[config.mk]
export PLATFORM = ihp-sg13g2
export DESIGN_NAME = qam4_frame_pack_ctrl
export DESIGN_NICKNAME = d
export VERILOG_FILES = /design/src/rtl/qam4_frame_pack_ctrl.sv
export SDC_FILE = /design/constraint.sdc
export NUM_CORES = 1
export LEC_CHECK = 0
export BUFFER_PORTS_ARGS = -buffer_cell sg13g2_buf_2
export CAP_MARGIN = 20
export CORE_MARGIN = 35
export CORE_UTILIZATION = 50
export DETAILED_ROUTE_END_ITERATION = 8
export PLACE_DENSITY = 0.77
export SLEW_MARGIN = 10
export SYNTH_ARGS = -nofsm -noshare
export SYNTH_HDL_FRONTEND = slang
export SYNTH_SLANG_ARGS = --single-unit
[constraint.sdc]
create_clock -name Clk -period 2.7 [get_ports Clk]
set_input_delay 0 -clock Clk [delete_from_list [all_inputs] [get_ports Clk]]
set_output_delay 0 -clock Clk [all_outputs]
set_load 0.05 [all_outputs]
[src/rtl/qam4_frame_pack_ctrl.sv]
// Frame controller after the 4QAM demodulator: frames the symbol stream, drops the
// pilot, packs 2-bit symbols LSB-first into bytes and buffers them in an FWFT FIFO.
module qam4_frame_pack_ctrl #(
  parameter int SYMS_PER_FRAME = 64,
  parameter bit PILOT_EN       = 1'b1,
  parameter int PILOT_IDX      = 36,
  parameter int FIFO_DEPTH     = 8
) (
  input  logic       Clk,
  input  logic       Rst,
  input  logic       FrameStart,
  input  logic       QAMDemodDataValid,
  input  logic [4:0] QAMDemodData,
  output logic       ByteValid,
  output logic [7:0] ByteData,
  output logic       ByteLast,
  input  logic       ByteReady,
  output logic       FrameDone,
  output logic       FrameAbort,
  output logic       Overflow,
  output logic       Busy
);
  localparam int CNT_W = $clog2(SYMS_PER_FRAME);
  localparam int PTR_W = $clog2(FIFO_DEPTH);
  localparam logic [CNT_W-1:0] LAST_IDX  = CNT_W'(SYMS_PER_FRAME - 1);
  localparam logic [CNT_W-1:0] PILOT_POS = CNT_W'(PILOT_IDX);

  typedef enum logic [1:0] {IDLE, COLLECT, DRAIN} state_t;

  state_t           state, state_nxt;
  logic [CNT_W-1:0] sym_cnt, sym_cnt_nxt, sym_idx;
  logic [5:0]       pack_data, pack_data_nxt, base_data;  // at most 3 symbols are ever held
  logic [1:0]       pack_cnt, pack_cnt_nxt, base_cnt;
  logic [7:0]       merged;
  logic             accept, is_last, payload, push, push_last;

  logic [8:0]       mem [FIFO_DEPTH];
  logic [PTR_W:0]   wr_ptr, rd_ptr;
  logic [8:0]       head;
  logic             fifo_empty, fifo_full, pop, wr_en;

  logic unused_sym_bits;
  assign unused_sym_bits = ^QAMDemodData[4:2];

  // FrameStart restarts the frame in the same cycle, so its symbol sees index 0
  // and an empty packer regardless of what was held before.
  // NOTE: every always_comb output gets a default first so no latch is inferred.
  always_comb begin
    accept    = QAMDemodDataValid & (FrameStart | (state == COLLECT));
    sym_idx   = FrameStart ? '0 : sym_cnt;
    base_data = FrameStart ? '0 : pack_data;
    base_cnt  = FrameStart ? '0 : pack_cnt;
    is_last   = (sym_idx == LAST_IDX);
    payload   = accept & ~(PILOT_EN && (sym_idx == PILOT_POS));

    merged = {2'b00, base_data};
    if (payload) merged[{base_cnt, 1'b0} +: 2] = QAMDemodData[1:0];

    push      = accept & ((payload & (base_cnt == 2'd3)) |
                          (is_last & (payload | (base_cnt != 2'd0))));
    push_last = accept & is_last;

    pack_data_nxt = base_data;
    pack_cnt_nxt  = base_cnt;
    if (push) begin
      pack_data_nxt = '0;
      pack_cnt_nxt  = '0;
    end else if (payload) begin
      pack_data_nxt = merged[5:0];
      pack_cnt_nxt  = base_cnt + 2'd1;
    end

    sym_cnt_nxt = sym_cnt;
    if (accept)          sym_cnt_nxt = is_last ? '0 : sym_idx + CNT_W'(1);
    else if (FrameStart) sym_cnt_nxt = '0;
  end

  always_comb begin
    state_nxt = state;
    case (state)
      IDLE:    if (FrameStart) state_nxt = COLLECT;
      COLLECT: if (!FrameStart && accept && is_last) state_nxt = DRAIN;
      DRAIN:   if (FrameStart) state_nxt = COLLECT;
               else if (pop && ByteLast) state_nxt = IDLE;
      default: state_nxt = IDLE;
    endcase
  end

  assign fifo_empty = (wr_ptr == rd_ptr);
  assign fifo_full  = (wr_ptr[PTR_W] != rd_ptr[PTR_W]) &&
                      (wr_ptr[PTR_W-1:0] == rd_ptr[PTR_W-1:0]);
  assign pop        = ByteValid & ByteReady;
  assign wr_en      = push & (~fifo_full | pop);
  assign head       = mem[rd_ptr[PTR_W-1:0]];
  assign ByteValid  = ~fifo_empty;
  assign ByteData   = ByteValid ? head[7:0] : 8'h00;
  assign ByteLast   = ByteValid & head[8];
  assign Busy       = (state != IDLE);

  // NOTE: the FIFO storage has no reset; output gating on ByteValid hides stale entries.
  always_ff @(posedge Clk) begin
    if (wr_en) mem[wr_ptr[PTR_W-1:0]] <= {push_last, merged};
  end

  // NOTE: state registers use non-blocking assignments so all update on the same edge.
  always_ff @(posedge Clk or posedge Rst) begin
    if (Rst) begin
      state      <= IDLE;
      sym_cnt    <= '0;
      pack_data  <= '0;
      pack_cnt   <= '0;
      wr_ptr     <= '0;
      rd_ptr     <= '0;
      Overflow   <= 1'b0;
      FrameDone  <= 1'b0;
      FrameAbort <= 1'b0;
    end else begin
      state      <= state_nxt;
      sym_cnt    <= sym_cnt_nxt;
      pack_data  <= pack_data_nxt;
      pack_cnt   <= pack_cnt_nxt;
      if (wr_en) wr_ptr <= wr_ptr + 1'b1;
      if (pop)   rd_ptr <= rd_ptr + 1'b1;
      if (push && fifo_full && !pop) Overflow <= 1'b1;
      FrameDone  <= pop & ByteLast;
      FrameAbort <= FrameStart & (state == COLLECT);
    end
  end
endmodule

==> After elaboration in Yosys (flattened, before gate mapping) <==
Memory sizes are Yosys's and may differ from the RTL's.
Index checks and enable logic that the tools add are counted.
{ "word_totals": {"register_bits": 27, "ramBits": 72, "input_bits": 10, "output_inout_bits": 14, "n_memories": 1} }
{ "memory_table": {"columns": ["name", "words", "width", "read_ports", "rd_clocked_by_memory_dff", "write_ports", "line_no", "text"], "rows": [
  ["mem", 8, 9, 1, 0, 1, "37", "logic [8:0] mem [FIFO_DEPTH];"]
]} }
{ "op_classes": {"addsub": 5, "n_eq_ne": 11, "n_shift": 2, "n_mux": 19, "bitwise_logic": 18, "n_reduce_logical": 12} }
{ "ops": {"columns": ["cell", "n"], "rows": [
  ["2-to-1 mux 6 bit", 6],
  ["2-to-1 mux 8 bit", 2],
  ["2-to-1 mux 2 bit", 7],
  ["== test 6 bit (second input constant)", 2],
  ["AND 1 bit", 11],
  ["adder 4 x 1 -> 4 bit (second input constant)", 2],
  ["bitwise mux 8 bit", 1],
  ["variable shift 2 x 5 -> 8 bit (first input constant)", 1],
  ["variable part select 2 x 5 -> 8 bit", 1],
  ["adder 6 x 1 -> 6 bit (second input constant)", 1],
  ["logical AND 1 bit", 6],
  ["case mux 2 bit (3 select lines)", 1],
  ["negator 3 -> 5 bit", 1],
  ["== test 2 bit (second input constant)", 2],
  ["== test 4 bit", 1],
  ["OR 1 bit", 4],
  ["nonzero test 2 bit", 2],
  ["== test 3 bit", 1],
  ["inequality test 3 bit (second input constant)", 1],
  ["NOT 1 bit", 3],
  ["AND reduction 3 bit", 1],
  ["adder 2 x 1 -> 2 bit (second input constant)", 1],
  ["== test 2 x 1 -> 1 bit (second input constant)", 1],
  ["zero test 1 bit", 2],
  ["5 further kinds", 6]
]} }

==> Logic depth before layout (Yosys ltp) <==
Gate-level depths: netlist of the first run.
{ "logic_depth": {"ltp_word": 11, "ltp_mapped": 9, "mapped_depth_nobuf": 5} }

==> Worst setup path before layout of the first run <==
OpenSTA, ideal clock, no wires.
{ "synth_path": {"path_type": "reg2reg", "startpoint": "reg state[0]", "endpoint": "mem mem[3][6]", "setup_time_ns": 0.122, "arrival_time_ns": 1.236, "path_slack_ns": 1.342, "path_stages_with_launch": 10, "path_buffers": 4, "period_less_slack_ns": 1.358, "path_cell_list": "dfrbpq_1 nor2b_2 and4_1 buf_8 a22oi_1 buf_4 buf_16 nor4_2 buf_8 mux2_1"} }
{ "synth_via": {"elab_chain_len": 11, "word_cells_on_any_way": 13, "cone_classes": "eq/ne (1); mux (3); bitwise (9)"} }
{ "synth_rtl": {"columns": ["element", "line_no", "text"], "rows": [
  ["from (decl)", "30", "state_t state, state_nxt;"],
  ["from (signal assigned)", "118", "state <= state_nxt;"],
  ["== test 2 x 1 -> 1 bit *", "49", "accept = QAMDemodDataValid & (FrameStart | (state == COLLECT));"],
  ["OR 1 bit *", "49", null],
  ["AND 1 bit *", "49", null],
  ["AND 1 bit", "54", "payload = accept & ~(PILOT_EN && (sym_idx == PILOT_POS));"],
  ["OR 1 bit", "60", "(is_last & (payload | (base_cnt != 2'd0))));"],
  ["AND 1 bit", "60", null],
  ["OR 1 bit", "59", "push = accept & ((payload & (base_cnt == 2'd3)) |"],
  ["AND 1 bit", "59", null],
  ["AND 1 bit", "93", "assign wr_en = push & (~fifo_full | pop);"],
  ["2-to-1 mux 1 bit", "102", "if (wr_en) mem[wr_ptr[PTR_W-1:0]] <= {push_last, merged};"],
  ["2-to-1 mux 1 bit (not written as such)", "102", null],
  ["to (decl)", "37", null]
]} }
Every way passes the cells marked *; elsewhere a longest branch is shown, timed or not.

==> Final worst setup path of the first run <==
{ "layout_path": {"startpoint": "reg state[0]", "endpoint": "mem mem[5][4]"} }
Same word-level chain as after synthesis.

==> results of run 1 <==
[worst max-delay path by stage]
stage | cells after the start | endpoint | slack [ps] | start
after floorplan | 9 | mem[3][6]$_DFFE_PP_ | 1340 | state[0]$_DFFE_PP0P_
after global placement | 7 | mem[7][0]$_DFFE_PP_ | 700 | sym_cnt[4]$_DFF_PP0_
after detailed placement | 7 | mem[7][8]$_DFFE_PP_ | 680 | sym_cnt[4]$_DFF_PP0_
after CTS | 7 | mem[0][4]$_DFFE_PP_ | 660 | state[0]$_DFFE_PP0P_
after global routing | 7 | mem[7][1]$_DFFE_PP_ | 530 | sym_cnt[4]$_DFF_PP0_
final | 7 | mem[5][4]$_DFFE_PP_ | 640 | state[0]$_DFFE_PP0P_
[worst register-to-register path, stage by stage, from the launching register on]
cell and delay, ps:
dfrbpq_1 230, nor2b_2 160, and4_1 310, a22oi_1 250, buf_2 190, nor3_2 390
buf_1 240, mux2_1 190
[per-stage QoR]
| step | instances | cell area, µm² | total power, W | hold WS [ps] |
|---|---|---|---|---|
| 2_1_floorplan | 453 | 9424 | 0.002862 | 111.1 |
| 3_3_place_gp | 470 | 9417 | 0.002973 | 206.2 |
| 3_5_place_dp | 470 | 9417 | 0.002984 | 214.7 |
| 4_1_cts | 506 | 9977 | 0.003820 | 216.7 |
| 5_1_grt | 506 | 9977 | 0.003924 | 215.8 |
| 6_report | 506 | 9977 | 0.003806 | 230.5 |
[flip-flops by register name (all words and copies together) (netlist names)]
signal      count
mem            72
pack_data       6
sym_cnt         6
rd_ptr          4
wr_ptr          4
pack_cnt        2
state           2
FrameAbort      1
FrameDone       1
Overflow        1
[Yosys cell counts, types with 2 or more instances]
library cell  number
or3_1              2
nand2b_1          11
nor3_1             5
buf_1              9
inv_1             10
xnor2_1           10
nor2b_2            3
buf_4              9
nor4_2             4
nand4_1            5
a21oi_1           10
o21ai_1            7
nor2_1            16
xor2_1            10
dfrbpq_1          99
or4_1              2
nor3_2             2
buf_8              3
and2_1             5
nand2_1           22
mux4_1            18
and4_1             2
nor2b_1           12
mux2_1            77
nand3b_1           2
a21o_1             4
nand3_1            5
buf_2              9
[report_power, final]
group          internal (W)  switching, W  total, W
clock network      0.000462      0.000374  0.000836
logic              0.000446      0.000313  0.000759
registers           0.00213     0.0000842   0.00221
total               0.00303      0.000771   0.00381
[metal layers]
metal   wire [µm]  vias to the layer above  part of all wire [%]  global-route usage [%]
Metal5          0                        -                     0                       0
Metal4        142                        0                  0.99                       0
Metal3       5941                       33                    41                   7.166
Metal2       8299                     1363                    58                   12.29
Metal1          -                     1595                     -                       -
[kinds of logic after synthesis]
family	after synthesis	share of synthesized area [%]
AOI/OAI and AO/OA	24	2.749
buffers and inverters	41	5.031
xor gates and xnor gates	20	3.259
muxes	95	23.38
DFF	99	54.44
and+or+nand+nor	102	11.06
other	1	0.08147
[cell type report]
class / count / share of cell area, %
clock buffer: 17 / 3.928
clock inverter: 13 / 0.7092
inverter: 10 / 0.5456
multi-input combinational: 241 / 36.12
sequential: 99 / 48.61
tie: 72 / 5.237
timing repair buffer: 54 / 4.855
==> results.ini, run 1 <==
[timing]
fin_tns_setup_ps=0
rsz0062_at_grt=false
fmax_mhz=485.0
fin_crit_ps=2062
slew_headroom_pct=81.93
worstMarginPinSlew_ps=453.2
post-route-period-util_pct=76.36
setup_ws_ps=638.2
hold_viol=0
finalSetupViolCount=0
fanout_violations=1
slew_viol_final=0
final.setup_skew_ps=4.437

[clock_network]
cts_tree=done
cts_setup_buffers=0
cts_made_buffers=17
htree_levels=4
clk_pin_slew_worst_paths_ps=40
clkSinkCount=99
root_buffer=buf_4
cts_resized=0
cts_hold_buf=6
cts_buffer_depth=2
insertion_delay_ps=340

[setup_path]
path_cells=nor2b_2 > and4_1 > a22oi_1 > buf_2 > nor3_2 > buf_1 > mux2_1
r2r_end=mem[5][4]$_DFFE_PP_
worstPathRequired_ps=2920
start_kind=register
path_delay_family=simple AND/OR/NAND/NOR gates
reg2reg_from=state[0]$_DFFE_PP0P_
rrSetupSlack_ps=640
critical_path_arrival_ps=2280
slowest_stage=nor3_2
r2r.worst_path.cells=7
critPathMaxFanout=8
crit_type=reg -> reg
endpoint_kind=register
cp_num_buf_inv=2
max_stage_delay_ps=390

[layout]
multiInputGateArea_um2=3603
nets=505
layout-drive-gt1-share_pct=9.684
fillerInstances=838
synthToLayoutAreaGrowth_pct=12.00
layout_commonest_cell=dfrbpq_1
final_cell_mix=dfrbpq_1, mux2_1, tiehi
diodes=0
ff_latch_area_um2=4850
fin_util_pct=58.18

[synth]
netlist_instances=382
netlist-cell-type-count=37
ys_ff_latch=99
syn_avg_cell_area_um2=23.32
ys.warnings.count=1
netlist_area_um2=8909
seq_area_frac_synth_pct=54.44
synthTopCellsByArea=dfrbpq_1, mux2_1, mux4_1, nand2_1, xnor2_1
synth_top_area_share_pct=54.44
synth.largest_area_cell=dfrbpq_1
yosys_most_used_dff=dfrbpq_1

[place]
globalplace.congestion=0.4662
dpl.hpwl_mm=10.76
pre_cts_slack_ps=677.5
io_buffers=20

[hold_path]
hold_path_class=in -> reg
min_from=FrameStart
min_path_cells=3
holdPathEnd=sym_cnt[5]$_DFF_PP0_

[run]
drv_cap=0

[grt]
grt_pass1_vias=3277
grt_first_pass_wirelength_mm=22.49
grt_usage_pct=4.733
globalRouteOverflowTotal=0
antenna_found_initial=0
grt_start_max_net_pins=17

[routing]
dr_total_vias=2991
wl_per_cell_um=28.43
vias_per_cell=5.911
drt_iter0_drc=100
drt_first_pass_iters=4
drc=0
routed_wl_mm=14.38
postRouteAntennaNets=0

[floorplanning]
dieArea_um2=41400
die_h_um=203.5
io_pins=24
die_w_um=203.5
taps=0
start_util_pct=51.95
core_um2=17150
rows=34

[power_and_ir_drop]
power.density_nw_per_um2=381.4
p_leak_nw=509.3
ir_drop_v=0.002090

[outcome]
status=complete, but fails checks
violations=fanout limit

No activity file was read; power rests on OpenSTA's default activity.
==> run 2: changes to the inputs <==
clock period = 1.92 ns   (was 2.7 ns; I/O delays follow)
==> results.ini, run 2 (synthesis results as in run 1) <==
[outcome]
status=complete, but fails checks
violations=fanout limit

[floorplanning]
die_h_um=203.5
start_util_pct=51.95
taps=0
rows=34
core_um2=17150
die_w_um=203.5
dieArea_um2=41400
io_pins=24

[routing]
drt_iter0_drc=128
dr_total_vias=3026
wl_per_cell_um=27.71
drt_first_pass_iters=4
routed_wl_mm=14.22
metal3_length_mm=6.189
drc=0
postRouteAntennaNets=0
drt-metal2-wl_mm=7.824
wl_metal4_um=202
vias_per_cell=5.899

[timing]
rsz0062_at_grt=false
fmax_mhz=597.6
hold_viol=0
fin_tns_setup_ps=0
final.setup_skew_ps=6.524
post-route-period-util_pct=87.16
slew_viol_final=0
fanout_violations=1
slew_headroom_pct=82.79
finalSetupViolCount=0
fin_crit_ps=1673
worstMarginPinSlew_ps=431.5

[clock_network]
cts_buffer_depth=2
cts_made_buffers=17
cts_tree=done
clk_pin_slew_worst_paths_ps=40
root_buffer=buf_4
insertion_delay_ps=340
htree_levels=4
clkSinkCount=99

[place]
dp_cells=477
io_buffers=20
dpl.hpwl_mm=10.61
placed_cell_area_um2=9480
globalplace.congestion=0.4670

[setup_path]
critical_path_arrival_ps=1890
path_cells=nor4_2 > nand3_1 > a22oi_1 > buf_1 > or3_1 > buf_2 > mux2_1
critPathMaxFanout=6
endpoint_kind=register
crit_type=reg -> reg
start_kind=register
max_stage_delay_ps=280
slowest_stage=a22oi_1
worstPathRequired_ps=2140

[layout]
layout_commonest_cell=dfrbpq_1
diodes=0
ff_latch_area_um2=4850
fin_area_um2=10040
largest_reg_flops=72
nets=512
fillerInstances=860
fin_cells=513
fin_util_pct=58.55
layout-drive-gt1-share_pct=10.33
final_cell_mix=dfrbpq_1, mux2_1, tiehi
synthToLayoutAreaGrowth_pct=12.71
multiInputGateArea_um2=3603

[grt]
grt_pass1_vias=3318
globalRouteOverflowTotal=0
antenna_found_initial=0
grt_start_max_net_pins=17
grt_usage_pct=4.705
grt_first_pass_wirelength_mm=22.44

[run]
drv_cap=0

[power_and_ir_drop]
power.density_nw_per_um2=532.7
p_leak_nw=500.5
finalPower_w=0.005348
ir_drop_v=0.01189

[hold_path]
hold_path_class=in -> reg

[run 2: area by class of cell]
class	count	area share, %
tie	72	5.204
inverter	10	0.5421
multi-input combinational	241	35.89
sequential	99	48.30
clock inverter	13	0.7047
clock buffer	17	3.903
timing repair buffer	61	5.457
[run 2: worst max-delay path: cells and delay by family, from the launching register on]
family / cells / cell delay (ps)
compound gates: 1 / 280
buf+inv: 2 / 360
flops: 1 / 220
mux: 1 / 170
simple gates: 3 / 520
[run 2: stage by stage]
step / hold slack (ps) / setup WS [ps]
global route: 189.1 / 96.23
floorplan: 111.1 / 562.2
global placement: 174.2 / 322.0
finish: 191.9 / 246.5
CTS: 185.2 / 214.5
detailed placement: 176.1 / 291.2
[run 2: where the power goes]
part | internal (W) | switching (W) | total, W
clock | 0.000649 | 0.000514 | 0.00116
sequential | 0.00299 | 0.000137 | 0.00313
combinational | 0.000631 | 0.000427 | 0.00106
[run 2: worst paths after layout]
kind                                          endpoint  slack (ps)                 start  cells past startpoint
worst min register to register    Overflow$_DFFE_PP0P_         280  Overflow$_DFFE_PP0P_                      1
max in group asynchronous       pack_data[2]$_DFF_PP0_        1070                   Rst                      5
worst max register to register     mem[1][3]$_DFFE_PP_         250  sym_cnt[4]$_DFF_PP0_                      7
worst min-delay path              sym_cnt[1]$_DFF_PP0_         190            FrameStart                      3
worst max-delay path               mem[1][3]$_DFFE_PP_         250  sym_cnt[4]$_DFF_PP0_                      7
min in group asynchronous         sym_cnt[2]$_DFF_PP0_         310                   Rst                      3
[run 2: timing repair]
action,CTS,global route
gates resized for setup,0,0
setup buffers,0,0
hold buffers,6,0
endpoints found under the hold margin,12,0
[run 2: per-layer routing]
layer | track usage (%) | part of all wire [%] | up-vias
Metal5 | 0 | 0 | -
Metal1 | - | - | 1612
Metal3 | 7.619 | 44 | 33
Metal2 | 11.49 | 55 | 1381
Metal4 | 0.1036 | 1.4 | 0
==> run 3: changes to the inputs <==
==> constraint.sdc (replaced) <==
create_clock -name Clk -period 1.92 [get_ports Clk]
set_input_delay 0 -clock Clk [delete_from_list [all_inputs] [get_ports Clk]]
set_output_delay 0 -clock Clk [all_outputs]
set_load 0.02 [all_outputs]
==> results.ini, run 3 (synthesis results as in run 1) <==
[routing]
routed_wl_mm=14.23
dr_total_vias=2975
postRouteAntennaNets=0
drt_first_pass_iters=4
vias_per_cell=5.856
drt_iter0_drc=169
wl_per_cell_um=28.02
drc=0

[timing]
fin_tns_setup_ps=0
rsz0062_at_grt=false
setup_ws_ps=223.1
slew_viol_final=0
fin_crit_ps=1697
fanout_violations=1
hold_viol=0
post-route-period-util_pct=88.38
slew_headroom_pct=83.73
fmax_mhz=589.3
worstMarginPinSlew_ps=407.9
final.setup_skew_ps=8.417
finalSetupViolCount=0

[floorplanning]
die_h_um=203.5
io_pins=24
core_um2=17150
dieArea_um2=41400
die_w_um=203.5
rows=34
start_util_pct=51.95
taps=0

[place]
pre_cts_slack_ps=227.9
dp_cells=473
dpl.hpwl_mm=10.46
io_buffers=20
globalplace.congestion=0.4657

[clock_network]
htree_levels=4
insertion_delay_ps=340
cts_made_buffers=17
root_buffer=buf_4
cts_setup_buffers=0
cts_tree=done
clkSinkCount=99
cts_buffer_depth=2
clk_pin_slew_worst_paths_ps=40
cts_resized=0

[setup_path]
r2r_end=mem[2][8]$_DFFE_PP_
crit_type=reg -> out
rrSetupSlack_ps=220
cp_num_buf_inv=2
worstPathRequired_ps=1920
r2r.worst_path.cells=7
max_stage_delay_ps=330
endpoint_kind=primary output
path_delay_family=buffers and inverters
start_kind=register
critPathMaxFanout=8
path_cells=xor2_1 > nor4_1 > buf_1 > a21oi_1 > buf_2
critical_path_arrival_ps=1700
reg2reg_from=sym_cnt[4]$_DFF_PP0_
slowest_stage=dfrbpq_1

[hold_path]
hold_path_class=in -> async

[layout]
final_cell_mix=dfrbpq_1, mux2_1, tiehi
largest_reg_flops=72
diodes=0
synthToLayoutAreaGrowth_pct=12.28
fin_cells=508
layout_commonest_cell=dfrbpq_1
nets=507
layout-drive-gt1-share_pct=10.63
fin_util_pct=58.33

[run]
drv_cap=0

[power_and_ir_drop]
power.density_nw_per_um2=530.2
swShare_pct=19.59
p_leak_nw=498.3
pwr-share-comb_pct=19.2
switchingPower_w=0.001039
power.share.clock_pct=22.0
p_int_w=0.004264
p_seq_share_pct=58.8
finalPower_w=0.005304
ir_drop_v=0.005308

[grt]
grt_pass1_vias=3237
globalRouteOverflowTotal=0
antenna_found_initial=0
grt_start_max_net_pins=17
grt_usage_pct=4.650
grt_first_pass_wirelength_mm=22.33

[outcome]
status=complete, but fails checks
violations=fanout limit

## run 3: changes by cell type in the layout (fill, tap and decap cells not counted)
| cell | delta |
|---|---|
| buf_1 | -5 |
| buf_4 | +1 |
| dlygate4sd3_1 | -1 |
## run 3: worst max path at each step
stage                                      from             endpoint  slack (ps)  cells after the start
after floorplan            state[0]$_DFFE_PP0P_  mem[3][6]$_DFFE_PP_         560                      9
after global placement     sym_cnt[4]$_DFF_PP0_  mem[2][1]$_DFFE_PP_         270                      7
after detailed placement   sym_cnt[4]$_DFF_PP0_  mem[2][1]$_DFFE_PP_         230                      7
after CTS                 rd_ptr[1]$_DFFE_PP0P_          ByteData[7]         170                      5
after global routing      rd_ptr[1]$_DFFE_PP0P_          ByteData[7]          80                      5
final                     rd_ptr[1]$_DFFE_PP0P_          ByteData[7]         220                      5
## run 3: what timing repair did
action | 4_1_cts | 5_1_grt
endpoints found under the hold margin | 11 | 0
endpoints found under the setup margin | 0 | 0
hold buffers | 5 | 0
## run 3: metrics by stage
| step | cell area (µm²) | hold WS [ps] |
|---|---|---|
| 2_1_floorplan | 9424 | 111.1 |
| 3_3_place_gp | 9458 | 185.7 |
| 3_5_place_dp | 9458 | 193.0 |
| 4_1_cts | 10000 | 39.46 |
| 5_1_grt | 10000 | 37.04 |
| 6_report | 10000 | 25.28 |
## run 3: per-layer routing
metal	wire length, µm	up-vias	part of all wire (%)	GRT usage, %
Metal2	7990	1335	56	11.33
Metal1	-	1604	-	-
Metal3	6107	36	43	7.635
Metal4	136	0	0.96	0
Metal5	0	-	0	0
## run 3: layout make-up
type / count / area [µm²]
clock inverter: 13 / 70.76
multi-input combinational: 241 / 3603
tie: 72 / 522.5
sequential: 99 / 4850
timing repair buffer: 56 / 509.8
clock buffer: 17 / 391.9
fill: 876 / 7147
inverter: 10 / 54.43
## run 3: power groups by stage
stage	Sequential, W	Combinational, W	Clock, W
after floorplan	0.00307	0.000931	0
after global placement	0.00315	0.00100	0
after detailed placement	0.00315	0.00102	0
after CTS	0.00312	0.00103	0.00120
after global routing	0.00313	0.00109	0.00128
final	0.00312	0.00102	0.00117
